[config.mk]
export PLATFORM = asap7
export DESIGN_NAME = gfx_op_scheduler
export DESIGN_NICKNAME = d
export VERILOG_FILES = /design/src/rtl/gfx_pkg.sv /design/src/rtl/gfx_cmd_fifo.sv /design/src/rtl/gfx_op_scheduler.sv
export SDC_FILE = /design/constraint.sdc
export NUM_CORES = 1
export LEC_CHECK = 0
export BUFFER_PORTS_ARGS = -buffer_cell BUFx4_ASAP7_75t_R
export CAP_MARGIN = 20
export CORE_AREA = 1 1 18.7 18.9
export CORNER = TC
export CTS_BUF_LIST = BUFx8_ASAP7_75t_R
export DETAILED_ROUTE_END_ITERATION = 10
export DIE_AREA = 0 0 19.7 19.9
export PLACE_DENSITY = 0.83
export RECOVER_POWER = 100
export SLEW_MARGIN = 20
export SYNTH_ARGS = -nofsm -noshare
export SYNTH_HDL_FRONTEND = slang
export SYNTH_SLANG_ARGS = --single-unit
[constraint.sdc]
# times in ps, capacitances in fF
create_clock -name clk -period 800 [get_ports clk]
set_clock_uncertainty 10 [all_clocks]
set_input_delay 40 -clock clk [delete_from_list [all_inputs] [get_ports clk]]
set_output_delay 40 -clock clk [all_outputs]
set_load 1 [all_outputs]
[src/rtl/gfx_pkg.sv]
`default_nettype none
// ============================================================================
// Module   : gfx_pkg
// Brief    : Shared types for the GraphicsCard op scheduler and its FIFO.
// Revision : 1.0
// ============================================================================
package gfx_pkg;

    localparam int C_X_W = 9;
    localparam int C_Y_W = 8;

    typedef enum logic {
        OP_FILL = 1'b0,
        OP_BLIT = 1'b1
    } gfx_op_t;

    typedef struct packed {
        gfx_op_t            op;
        logic               fill_value;
        logic [C_X_W-1:0]   x1;
        logic [C_Y_W-1:0]   y1;
        logic [C_X_W-1:0]   x2;
        logic [C_Y_W-1:0]   y2;
        logic [C_X_W-1:0]   w;
        logic [C_Y_W-1:0]   h;
    } gfx_cmd_t;

    typedef enum logic [1:0] {
        ST_IDLE      = 2'd0,
        ST_ISSUE     = 2'd1,
        ST_WAIT_ACK  = 2'd2,
        ST_WAIT_DONE = 2'd3
    } sched_state_t;

endpackage
`default_nettype wire

[src/rtl/gfx_cmd_fifo.sv]
`default_nettype none
// ============================================================================
// Module   : gfx_cmd_fifo
// Brief    : Synchronous command FIFO of gfx_cmd_t. Flush path present only
//            when GFX_SCHED_FLUSH_EN is defined.
// Revision : 1.0
// ============================================================================
module gfx_cmd_fifo
    import gfx_pkg::*;
#(
    parameter int DEPTH = 4
) (
    input  logic                   clk,
    input  logic                   reset,
    input  logic                   push,
    input  gfx_cmd_t               push_cmd,
    input  logic                   pop,
    input  logic                   flush,
    output gfx_cmd_t               head,
    output logic [$clog2(DEPTH):0] count,
    output logic                   full
);

    localparam int AW = $clog2(DEPTH);
    localparam logic [AW:0] C_DEPTH = DEPTH[AW:0];

    gfx_cmd_t        mem_q [DEPTH];
    logic [AW-1:0]   wr_ptr_q, wr_ptr_d;
    logic [AW-1:0]   rd_ptr_q, rd_ptr_d;
    logic [AW:0]     count_q, count_d;
    logic            w_do_push;
    logic            w_do_pop;

    always_comb begin
        w_do_push = push && (count_q != C_DEPTH);
        w_do_pop  = pop && (count_q != '0);
        wr_ptr_d  = wr_ptr_q;
        rd_ptr_d  = rd_ptr_q;
        count_d   = count_q;
        if (w_do_push) begin
            wr_ptr_d = wr_ptr_q + 1'b1;
        end
        if (w_do_pop) begin
            rd_ptr_d = rd_ptr_q + 1'b1;
        end
        if (w_do_push && !w_do_pop) begin
            count_d = count_q + 1'b1;
        end else if (!w_do_push && w_do_pop) begin
            count_d = count_q - 1'b1;
        end
`ifdef GFX_SCHED_FLUSH_EN
        // Flush wins over a same-cycle push; the popped head is already in flight.
        if (flush) begin
            w_do_push = 1'b0;
            wr_ptr_d  = '0;
            rd_ptr_d  = '0;
            count_d   = '0;
        end
`endif
    end

`ifndef GFX_SCHED_FLUSH_EN
    logic w_unused_flush;
    assign w_unused_flush = flush;
`endif

    always_ff @(posedge clk or posedge reset) begin
        if (reset) begin
            wr_ptr_q <= '0;
            rd_ptr_q <= '0;
            count_q  <= '0;
        end else begin
            wr_ptr_q <= wr_ptr_d;
            rd_ptr_q <= rd_ptr_d;
            count_q  <= count_d;
        end
    end

    always_ff @(posedge clk) begin
        if (w_do_push) begin
            mem_q[wr_ptr_q] <= push_cmd;
        end
    end

    assign head  = mem_q[rd_ptr_q];
    assign count = count_q;
    assign full  = (count_q == C_DEPTH);

endmodule
`default_nettype wire

[src/rtl/gfx_op_scheduler.sv]
`default_nettype none
// ============================================================================
// Module   : gfx_op_scheduler
// Brief    : Queues host fill/blit requests and issues them one at a time to
//            the GraphicsCard. Optional queue flush: GFX_SCHED_FLUSH_EN.
// Revision : 1.0
// ============================================================================
module gfx_op_scheduler
    import gfx_pkg::*;
#(
    parameter int DEPTH       = 4,
    parameter int ACK_TIMEOUT = 4
) (
    input  logic                   clk,
    input  logic                   reset,
    input  logic                   req_fill,
    input  logic                   req_blit,
    input  logic                   req_fill_value,
    input  logic [C_X_W-1:0]       req_X1,
    input  logic [C_X_W-1:0]       req_X2,
    input  logic [C_Y_W-1:0]       req_Y1,
    input  logic [C_Y_W-1:0]       req_Y2,
    input  logic [C_X_W-1:0]       req_width,
    input  logic [C_Y_W-1:0]       req_height,
    input  logic                   flush,
    input  logic                   clear_status,
    output logic                   start_fill,
    output logic                   start_blit,
    output logic                   fill_value,
    output logic [C_X_W-1:0]       X1,
    output logic [C_Y_W-1:0]       Y1,
    output logic [C_X_W-1:0]       X2,
    output logic [C_Y_W-1:0]       Y2,
    output logic [C_X_W-1:0]       op_x_width,
    output logic [C_Y_W-1:0]       op_y_height,
    input  logic                   busy,
    input  logic                   error,
    output logic [$clog2(DEPTH):0] queue_count,
    output logic                   queue_full,
    output logic                   idle,
    output logic                   overflow,
    output logic                   cmd_err,
    output logic                   card_err
);

    localparam int              TW         = $clog2(ACK_TIMEOUT + 1);
    localparam logic [TW-1:0]   C_ACK_LAST = TW'(ACK_TIMEOUT - 1);

    sched_state_t               state_q, state_d;
    logic [TW-1:0]              ack_cnt_q, ack_cnt_d;
    gfx_cmd_t                   cmd_q, cmd_d;
    logic                       start_fill_q, start_fill_d;
    logic                       start_blit_q, start_blit_d;
    logic                       overflow_q, overflow_d;
    logic                       cmd_err_q, cmd_err_d;
    logic                       card_err_q, card_err_d;

    logic                       w_any_req;
    logic                       w_both_req;
    logic                       w_push;
    logic                       w_pop;
    gfx_cmd_t                   w_push_cmd;
    gfx_cmd_t                   w_head;
    logic [$clog2(DEPTH):0]     w_count;
    logic                       w_full;
    logic                       w_unused_op;

    assign w_any_req  = req_fill || req_blit;
    assign w_both_req = req_fill && req_blit;
    assign w_push     = (req_fill ^ req_blit) && !w_full;

    always_comb begin
        w_push_cmd            = '0;
        w_push_cmd.op         = req_blit ? OP_BLIT : OP_FILL;
        w_push_cmd.fill_value = req_fill_value;
        w_push_cmd.x1         = req_X1;
        w_push_cmd.y1         = req_Y1;
        w_push_cmd.x2         = req_X2;
        w_push_cmd.y2         = req_Y2;
        w_push_cmd.w          = req_width;
        w_push_cmd.h          = req_height;
    end

    gfx_cmd_fifo #(
        .DEPTH (DEPTH)
    ) u_fifo (
        .clk      (clk),
        .reset    (reset),
        .push     (w_push),
        .push_cmd (w_push_cmd),
        .pop      (w_pop),
        .flush    (flush),
        .head     (w_head),
        .count    (w_count),
        .full     (w_full)
    );

    // Start pulses are decided at pop time so they are registered and
    // coincide with the first cycle the operand registers are valid.
    always_comb begin
        state_d      = state_q;
        ack_cnt_d    = ack_cnt_q;
        cmd_d        = cmd_q;
        start_fill_d = 1'b0;
        start_blit_d = 1'b0;
        w_pop        = 1'b0;
        case (state_q)
            ST_IDLE: begin
                if ((w_count != '0) && !busy) begin
                    w_pop        = 1'b1;
                    cmd_d        = w_head;
                    start_fill_d = (w_head.op == OP_FILL);
                    start_blit_d = (w_head.op == OP_BLIT);
                    state_d      = ST_ISSUE;
                end
            end
            ST_ISSUE: begin
                ack_cnt_d = '0;
                state_d   = ST_WAIT_ACK;
            end
            ST_WAIT_ACK: begin
                if (busy) begin
                    state_d = ST_WAIT_DONE;
                end else if (ack_cnt_q == C_ACK_LAST) begin
                    state_d = ST_IDLE;
                end else begin
                    ack_cnt_d = ack_cnt_q + 1'b1;
                end
            end
            ST_WAIT_DONE: begin
                if (!busy) begin
                    state_d = ST_IDLE;
                end
            end
            default: state_d = ST_IDLE;
        endcase
    end

    always_comb begin
        overflow_d = (overflow_q && !clear_status) || (w_any_req && w_full);
        cmd_err_d  = (cmd_err_q && !clear_status) || w_both_req;
        card_err_d = (card_err_q && !clear_status) ||
                     (error && ((state_q == ST_WAIT_ACK) || (state_q == ST_WAIT_DONE)));
    end

    always_ff @(posedge clk or posedge reset) begin
        if (reset) begin
            state_q      <= ST_IDLE;
            ack_cnt_q    <= '0;
            cmd_q        <= '0;
            start_fill_q <= 1'b0;
            start_blit_q <= 1'b0;
            overflow_q   <= 1'b0;
            cmd_err_q    <= 1'b0;
            card_err_q   <= 1'b0;
        end else begin
            state_q      <= state_d;
            ack_cnt_q    <= ack_cnt_d;
            cmd_q        <= cmd_d;
            start_fill_q <= start_fill_d;
            start_blit_q <= start_blit_d;
            overflow_q   <= overflow_d;
            cmd_err_q    <= cmd_err_d;
            card_err_q   <= card_err_d;
        end
    end

    assign w_unused_op = cmd_q.op;

    assign start_fill  = start_fill_q;
    assign start_blit  = start_blit_q;
    assign fill_value  = cmd_q.fill_value;
    assign X1          = cmd_q.x1;
    assign Y1          = cmd_q.y1;
    assign X2          = cmd_q.x2;
    assign Y2          = cmd_q.y2;
    assign op_x_width  = cmd_q.w;
    assign op_y_height = cmd_q.h;
    assign queue_count = w_count;
    assign queue_full  = w_full;
    assign idle        = (w_count == '0) && (state_q == ST_IDLE) && !busy;
    assign overflow    = overflow_q;
    assign cmd_err     = cmd_err_q;
    assign card_err    = card_err_q;

endmodule
`default_nettype wire

Yosys cells after proc, flatten, opt, wreduce, memory -nomap -nowiden
Memories as Yosys holds them, arrays and structs flattened.
Cells that the tools add are included.
{"block": "op_classes", "multipliers": 0, "n_eq_ne": 11, "n_div": 0, "muxes": 19, "n_lt_le_gt_ge": 0, "n_addsub": 5, "n_bitwise": 2, "shift": 0, "n_reduce_logical": 32}
{"operator": "$logic_and A1 B1 Y1", "count": 14}
{"operator": "$mux W3", "count": 4}
{"operator": "$mux W1", "count": 9}
{"operator": "$mux W2", "count": 4}
{"operator": "$ne A2 B2 Y1 const B", "count": 4}
{"operator": "$pmux W2 S4", "count": 1}
{"operator": "$add A3 B1 Y3 const B", "count": 2}
{"operator": "$ne A3 B3 Y1 const B", "count": 2}
{"operator": "$pmux W3 S2", "count": 1}
{"operator": "$reduce_and A3 Y1", "count": 2}
{"operator": "$logic_not A1 Y1", "count": 5}
{"operator": "$logic_or A1 B1 Y1", "count": 5}
{"operator": "$add A2 B1 Y2 const B", "count": 2}
{"operator": "$eq A2 B2 Y1 const B", "count": 2}
{"operator": "$reduce_bool A2 Y1", "count": 2}
{"operator": "$eq A3 B2 Y1 const B", "count": 1}
{"operator": "$eq A3 B3 Y1 const B", "count": 1}
{"operator": "$logic_not A3 Y1", "count": 1}
{"operator": "$reduce_bool A3 Y1", "count": 1}
{"operator": "$sub A3 B1 Y3 const B", "count": 1}
{"operator": "$eq A2 B1 Y1 const B", "count": 1}
{"operator": "$logic_not A2 Y1", "count": 1}
{"operator": "$reduce_and A2 Y1", "count": 1}
{"operator": "$not A1 Y1", "count": 1}
{"operator": "$xor A1 B1 Y1", "count": 1}
{"block": "word_totals", "mem_bits_rw": 212, "regBits": 69, "memories": 1, "rom_bits": 0, "latch_bits": 0, "input_bits": 60, "out_inout_bits": 62, "word_cells": 87}
{"memory": "u_fifo.mem_q", "words": 4, "width": 53, "read_ports": 1, "rd_ports_with_merged_regs": 0, "wr": 1, "line_no": "gfx_cmd_fifo.sv:27", "source": "gfx_cmd_t mem_q [DEPTH];"}

Logic depth before layout (Yosys ltp)
Gate-level depths: netlist (run 1).
{"block": "depth", "word_depth": 8, "ltp_mapped": 7, "ltp_nobuf": 4}

By module
A second synthesis (run 1) with hierarchy kept.
{"block": "unflattened", "hier_cells": 1374, "area_unflattened_um2": 186.303}
{"mod": "gfx_cmd_fifo", "area_each_um2": 143.803, "instances": 1, "seq_area_each_um2": 64.473, "cells_per_inst": 1090}
{"mod": "gfx_op_scheduler", "area_each_um2": 42.501, "instances": 1, "seq_area_each_um2": 23.503, "cells_per_inst": 284}

Worst setup path after synthesis (run 1)
Ideal clock, no wire load.
{"block": "synth_path", "path_type": "register to register", "from": "register state_q[1]", "to": "register cmd_q (netlist bit X1[0])", "period_less_slack_ps": 264.3, "path_buffers": 2, "path_slack_ps": 535.7, "required_ps": 781.7, "t_arrival_ps": 245.9, "stages_incl_launch_ff": 7, "setup_ps": 8.3, "cell_sequence": "DFFASRHQNx1 > INVx1 > OR4x1 > BUFx3 > BUFx3 > OR3x1 > OA21x2"}
{"block": "synth_via", "elab_chain_len": 2}
{"item": "start, declared", "line_no": "gfx_op_scheduler.sv:49", "source": "sched_state_t state_q, state_d;"}
{"item": "start signal, assigned", "line_no": "gfx_op_scheduler.sv:157", "source": "state_q <= state_d;"}
{"item": "$logic_not A2 Y1", "line_no": "gfx_op_scheduler.sv:107", "source": "case (state_q)"}
{"item": "$reduce_and A2 Y1 (no line)"}
{"item": "end signal, assigned", "line_no": "gfx_op_scheduler.sv:159", "source": "cmd_q <= cmd_d;"}
{"item": "end, declared", "line_no": "gfx_op_scheduler.sv:51", "source": "gfx_cmd_t cmd_q, cmd_d;"}
Every way passes these cells.
A chain may end at the register's enable or synchronous reset.

Worst setup path in the final report (run 1)
{"block": "layout_path", "from": "register u_fifo.wr_ptr_q[1]", "to": "memory u_fifo.mem_q[1][41] in the netlist's numbering"}
{"item": "start, declared", "line_no": "gfx_cmd_fifo.sv:28", "source": "logic [AW-1:0] wr_ptr_q, wr_ptr_d;"}
{"item": "start signal, assigned", "line_no": "gfx_cmd_fifo.sv:73", "source": "wr_ptr_q <= wr_ptr_d;"}
{"item": "end, declared", "line_no": "gfx_cmd_fifo.sv:27"}
No word-level cell before the write port.

==> results of run 1 <==
## Yosys cell counts
cell	number	area (um2)
BUFx6f	18	2.62
XNOR2x2	7	1.12
OR2x2	3	0.262
BUFx4f	1	0.117
INVx1	230	10.1
BUFx2	41	2.99
INVx2	1	0.0583
NOR2x1	110	9.62
OA21x2	55	5.61
OR4x1	3	0.306
XOR2x2	1	0.160
OR3x1	53	4.64
BUFx12f	2	0.525
AND3x1	108	9.45
BUFx3	43	3.76
NAND2x2	2	0.292
OA22x2	1	0.146
OA211x2	113	13.2
AO21x2	100	10.2
AOI21x1	1	0.117
TIEHIx1	1	0.0437
AO21x1	119	10.4
AO22x1	3	0.394
AND2x2	5	0.437
OR5x1	1	0.117
DFFASRHQNx1	69	26.2
OAI21x1	2	0.233
NAND2x1	109	9.54
DFFHQNx1	212	61.8
## state kept, by name, indices dropped and copies added, names as in the netlist
| name | cells |
|---|---|
| fill_value | 1 |
| X1 | 9 |
| Y2 | 8 |
| start_blit | 1 |
| ack_cnt_q | 3 |
| op_x_width | 9 |
| op_y_height | 8 |
| start_fill | 1 |
| card_err | 1 |
| u_fifo.count | 3 |
| u_fifo.rd_ptr_q | 2 |
| u_fifo.mem_q | 212 |
| state_q | 2 |
| u_fifo.wr_ptr_q | 2 |
| X2 | 9 |
| cmd_err | 1 |
| Y1 | 8 |
| overflow | 1 |
## placed cells by master, fill, tap and decap left out, types with 5 or more instances in the layout
cell	instances
INVx1	242
DFFHQNx1	212
BUFx2	124
BUFx4	120
AO21x1	119
OA211x2	113
NAND2x1	111
NOR2x1	110
AND3x1	108
AO21x2	100
DFFASRHQNx1	69
TIEHIx1	69
OA21x2	55
OR3x1	53
BUFx8	45
XNOR2x2	7
INVx2	5
AND2x2	5
## area by class of cell
cell class                      instances  area (um2)  area share (%)
Inverter                              231        10.1            4.80
Sequential cell                       281        88.0            41.6
Tie cell                               69        3.02            1.43
Clock buffer                           45        7.87            3.72
Clock inverter                         16       0.729           0.344
Tap cell                              132        3.85            1.82
Timing Repair Buffer                  249        21.9            10.3
Multi-Input combinational cell        796        76.1            36.0
## path summary, 6_finish.rpt
kind,startpoint,end,slack (ps),cells past startpoint
min reg2reg,u_fifo.mem_q[2][0]$_DFFE_PP_,u_fifo.mem_q[2][0]$_DFFE_PP_,56,2
min,req_height[0],u_fifo.mem_q[3][0]$_DFFE_PP_,3,3
max reg2reg,u_fifo.wr_ptr_q[1]$_DFFE_PP0P_,u_fifo.mem_q[1][41]$_DFFE_PP_,208,3
max in group asynchronous,reset,X1[8]$_DFFE_PP0P_,661,6
min in group asynchronous,reset,ack_cnt_q[1]$_DFFE_PP0P_,8,5
max,u_fifo.wr_ptr_q[1]$_DFFE_PP0P_,u_fifo.mem_q[1][41]$_DFFE_PP_,208,3
## stage by stage
step / area [um2] / util (%) / cells
floorplan: 187 / - / 1482
global placement: 194 / 61.8 / 1638
detailed placement: 194 / 61.8 / 1638
CTS: 211 / 67.2 / 1812
global route: 212 / 67.3 / 1819
finish: 212 / 67.3 / 1819
## critical path, delay by kind of cell (launching register included)
family / cells / cell delay [ps]
and+or+nand+nor: 1 / 224
AOI/OAI and AO/OA: 1 / 66
buffers and inverters: 1 / 99
DFF: 1 / 134
## kinds of logic (layout without fill, tap and decap cells)
family | after synthesis | count (layout) | share of synthesized area [%]
compound gates | 394 | 394 | 21.9
simple gates | 394 | 394 | 18.8
other cells | 1 | 69 | 0.0237
xor+xnor | 8 | 8 | 0.696
buf+inv | 336 | 541 | 10.9
flops | 281 | 281 | 47.7
## layer usage
metal  global-route usage, %  up-vias
M1                         -     5037
M2                      24.8     6881
M3                      23.6      751
M4                      2.68      105
M5                      2.51        0
M6                         0        0
M7                         0        -
## power by group through the flow
stage	Sequential [mW]	Combinational (mW)	Clock (mW)
2_1_floorplan	0.907	0.869	0
3_3_place_gp	0.922	0.958	0
3_5_place_dp	0.924	0.971	0
4_1_cts	0.912	0.986	0.339
5_1_grt	0.924	1.04	0.352
6_report	0.912	0.990	0.338
## timing repair
action	in CTS	in global routing
resized for setup	0	0
hold buffers	113	3
hold endpoints to repair	216	6
==> metrics.txt, run 1 <==
setup tns final 0 ps; Rel. slew slack -40.2%; share of power burned in registers 40.7%; Core ar. 315 um2; die height 19.9 um; Worst-Skew Late Latency 81 ps; drt via density 7.02; clk root buf BUFx8; row cnt 66; maximum resistive drop on vdd 4220 uV; P_leak 167 nW; layout cell share with drive strength beyond 1 34.6%; Slew @ Worst Pin 448 ps; largest net degree at the start of global routing 122; total power 2.24 mW; Starting Density 58.6%; Final Max Slew Viols 106; Vias 12800; first-pass GRT wire length 5690 um; number of top-level pins 122; pre-CTS WS 318 ps; final setup violation count 0; Detailed Routing Iterations Pass 1 4; failing checks capacitance limit, slew limit; CP Launch Type register; chip width 19.7 um; worst hold path type input pin to register; CP max FO 53; initial DRC count 423; final worst setup slack 208 ps; Num CTS Buffers 35; register area share after synthesis 47.7%; Final Cycle Share 74.0%; Switch Pwr 0.726 mW; CTS tree built; Fin. Hold Viols 0; Hold WS 3.18 ps; Post-Syn Area per Cell 0.130 um2; Fmax 1690 MHz; max cap viols 1; ANT nets after route 0; switch share 32.4%; top sig layer M5; slowest stage delay, CP 224 ps; fin crit period 592 ps; Int Pwr 1.51 mW; M4 Wirelength 400 um; # nets final 1723; synthesized flop and latch total 281; status complete, but fails checks; WS Path Type register to register; H-tree depth 2; cells after synthesis 1414; CP Cell Sequence BUFx2 > NAND2x1 > AO21x2; postcts setup bufs 0; Die ar. 392 um2; detailed placer's ending HPWL 1910 um; drt drc 0; Syn. warnings 1; Routed WL per cell 1.98 um; Combinational Power Share 44.2%; M3 WL 1760 um; GRT Total Usage 11.0%; number of global-route vias before repair 12000; CP Data Required Time 854 ps; CP max-delay cell NAND2x1; Crit. End Element register; CTS Buffer Depth 3; final wirelength 3600 um; post-synthesis cell area 184 um2; area added between synthesis and finish 14.8%; port bufs 120; Num Clock Sinks 281; gp weighted congestion 0.541; synth unique cells 29; RSZ-0062 raised after global routing no; Clk pin slew, worst setup/hold paths 15 ps; global route overflow 0; Layout fillers 1587; M2 WL 1310 um; CP Data Arrival Time 646 ps; Clock Power Share 15.1%; antenna cells 0; P per Cell Area 10600 mW/mm2
Power figures use the tool's default switching activity.
==> run 2, diff against run 1 <==
--- a/config.mk
+++ b/config.mk
@@ -7,12 +7,12 @@
 export LEC_CHECK = 0
 export BUFFER_PORTS_ARGS = -buffer_cell BUFx4_ASAP7_75t_R
 export CAP_MARGIN = 20
-export CORE_AREA = 1 1 18.7 18.9
+export CORE_AREA = 1 1 19.3 19.5
 export CORNER = TC
 export CTS_BUF_LIST = BUFx8_ASAP7_75t_R
 export DETAILED_ROUTE_END_ITERATION = 10
-export DIE_AREA = 0 0 19.7 19.9
-export PLACE_DENSITY = 0.83
+export DIE_AREA = 0 0 20.3 20.5
+export PLACE_DENSITY = 0.81
 export RECOVER_POWER = 100
 export SLEW_MARGIN = 20
 export SYNTH_ARGS = -nofsm -noshare
==> constraint.sdc (replaced) <==
# times in ps, capacitances in fF
create_clock -name clk -period 540 [get_ports clk]
set_clock_uncertainty 10 [all_clocks]
set_input_delay 27 -clock clk [delete_from_list [all_inputs] [get_ports clk]]
set_output_delay 27 -clock clk [all_outputs]
set_load 1 [all_outputs]
==> run 2 against run 1 <==
  * The flow finishes with violations (slew limit)
  * Worst hold slack better by 0.91 ps
  * Final cell count is 1.2% higher
  * Clock power is 41% higher
  * Largest power group unchanged
  * Highest routed layer unchanged
==> metrics.txt, run 2 (same netlist as run 1, synthesis figures left out) <==
Routed WL per cell 1.94 um; chip width 20.3 um; status complete, but fails checks; Clk pin slew, worst setup/hold paths 16 ps; detailed placer's ending HPWL 2000 um; Fin. Hold Viols 0; WHS Path Cells 4; max reg flops 212; CP max FO 56; gp weighted congestion 0.540; commonest non-fill, non-tap cell in the layout INVx1; drt via density 7.04; final wirelength 3570 um; Final Cycle Share 71.8%; worst hold path type input pin to register; Core ar. 335 um2; Reg with most FFs u_fifo.mem_q; row cnt 68; Slew @ Worst Pin 328 ps; failing checks slew limit; die height 20.5 um; Stages on worst setup path 5; area added between synthesis and finish 15.5%; ANT nets after route 0; CP Data Arrival Time 439 ps; antenna cells 0; first-pass GRT wire length 5680 um; slowest stage delay, CP 108 ps; postcts setup bufs 0; # nets final 1742; Detailed Routing Iterations Pass 1 3; final core occ 63.5%; P_leak 168 nW; CP Launch Type register; Starting Density 55.0%; drt drc 0; CTS Buffer Depth 3; RSZ-0062 raised after global routing no; Vias 13000; Reg2Reg Depth 5; initial DRC count 343; clk root buf BUFx8; Die ar. 416 um2; P per Cell Area 15500 mW/mm2; Crit. End Element register; largest net degree at the start of global routing 111; most frequent cells in the layout 244 x INVx1, 212 x DFFHQNx1, 141 x BUFx2; area of the multi-input gates 76.2 um2; Rel. slew slack -2.55%; final setup violation count 0; WS Path Type register to register; H-tree depth 2; CP Cell Sequence AND3x1 > OR4x1 > BUFx2 > XNOR2x2 > XNOR2x2; CP Data Required Time 591 ps; critical path buffer and inverter count 1; port bufs 120; number of top-level pins 122; Num CTS Buffers 34; most used cell, CP XNOR2x2; fin crit period 388 ps; Num Clock Sinks 281; Worst-Skew Late Latency 80 ps; CTS tree built; Final Max Slew Viols 28; setup tns final 0 ps; max cap viols 0; number of global-route vias before repair 12000; maximum resistive drop on vdd 5270 uV; layout cell share with drive strength beyond 1 35.3%; global route overflow 0; GRT Total Usage 10.3%; Sequential Area 88.0 um2; delay-heaviest family, CP buffers and inverters; CP max-delay cell BUFx2; Fmax 2580 MHz; Layout fillers 1676
## run 2: area by class of cell
cell class              instances  share of cell area [%]
flip-flops and latches        281                    41.3
multi-input cells             796                    35.8
repair buffers                269                    11.1
inverters                     231                    4.76
clock buffers                  41                    3.37
well taps                     136                    1.86
tie cells                      69                    1.42
clock inverters                18                   0.404
## run 2: metrics by stage
| stage | setup slack [ps] | cells | total power, mW | hold WS [ps] | cell area, um2 |
|---|---|---|---|---|---|
| 6_report | 152 | 1841 | 3.30 | 4.10 | 213 |
| 5_1_grt | 136 | 1841 | 3.41 | 2.01 | 213 |
| 4_1_cts | 183 | 1840 | 3.30 | 0.160 | 213 |
| 3_5_place_dp | 186 | 1649 | 2.81 | 49.1 | 195 |
| 3_3_place_gp | 190 | 1649 | 2.79 | 48.6 | 195 |
| 2_1_floorplan | 276 | 1482 | 2.63 | 24.2 | 187 |
## run 2: power by group
group          switching (mW)  internal [mW]  total [mW]
clock network           0.215          0.263       0.478
registers               0.182           1.16        1.35
logic                   0.681          0.793        1.47
total                    1.08           2.22        3.30
## run 2: final timing paths
kind | endpoint | start | slack, ps
setup / recovery | u_fifo.count[0]$_DFFE_PP0P_ | u_fifo.count[2]$_DFFE_PP0P_ | 152
hold / removal | u_fifo.mem_q[3][27]$_DFFE_PP_ | req_X2[2] | 4
setup reg to reg | u_fifo.count[0]$_DFFE_PP0P_ | u_fifo.count[2]$_DFFE_PP0P_ | 152
hold reg to reg | u_fifo.mem_q[2][1]$_DFFE_PP_ | u_fifo.mem_q[2][1]$_DFFE_PP_ | 56
max in group asynchronous | X1[4]$_DFFE_PP0P_ | reset | 293
min in group asynchronous | op_y_height[6]$_DFFE_PP0P_ | reset | 51
## run 2: routing by layer
metal  vias to the layer above  wire length, um  GRT usage, %
M7                           -                0             0
M2                        6973             1310          23.8
M4                         118              366          2.19
M5                           0              108          2.33
M3                         789             1780          21.7
M1                        5074                -             -
M6                           0                0             0
## run 2: what timing repair did
| action | in CTS | in global routing |
|---|---|---|
| hold buffers | 132 | 1 |
| gates resized for setup | 0 | 0 |
| hold endpoints to repair | 251 | 1 |
## run 2: tightest hold or removal path: stages
cell    delay [ps]
BUFx2           15
BUFx4           24
BUFx2           21
AO21x1          21
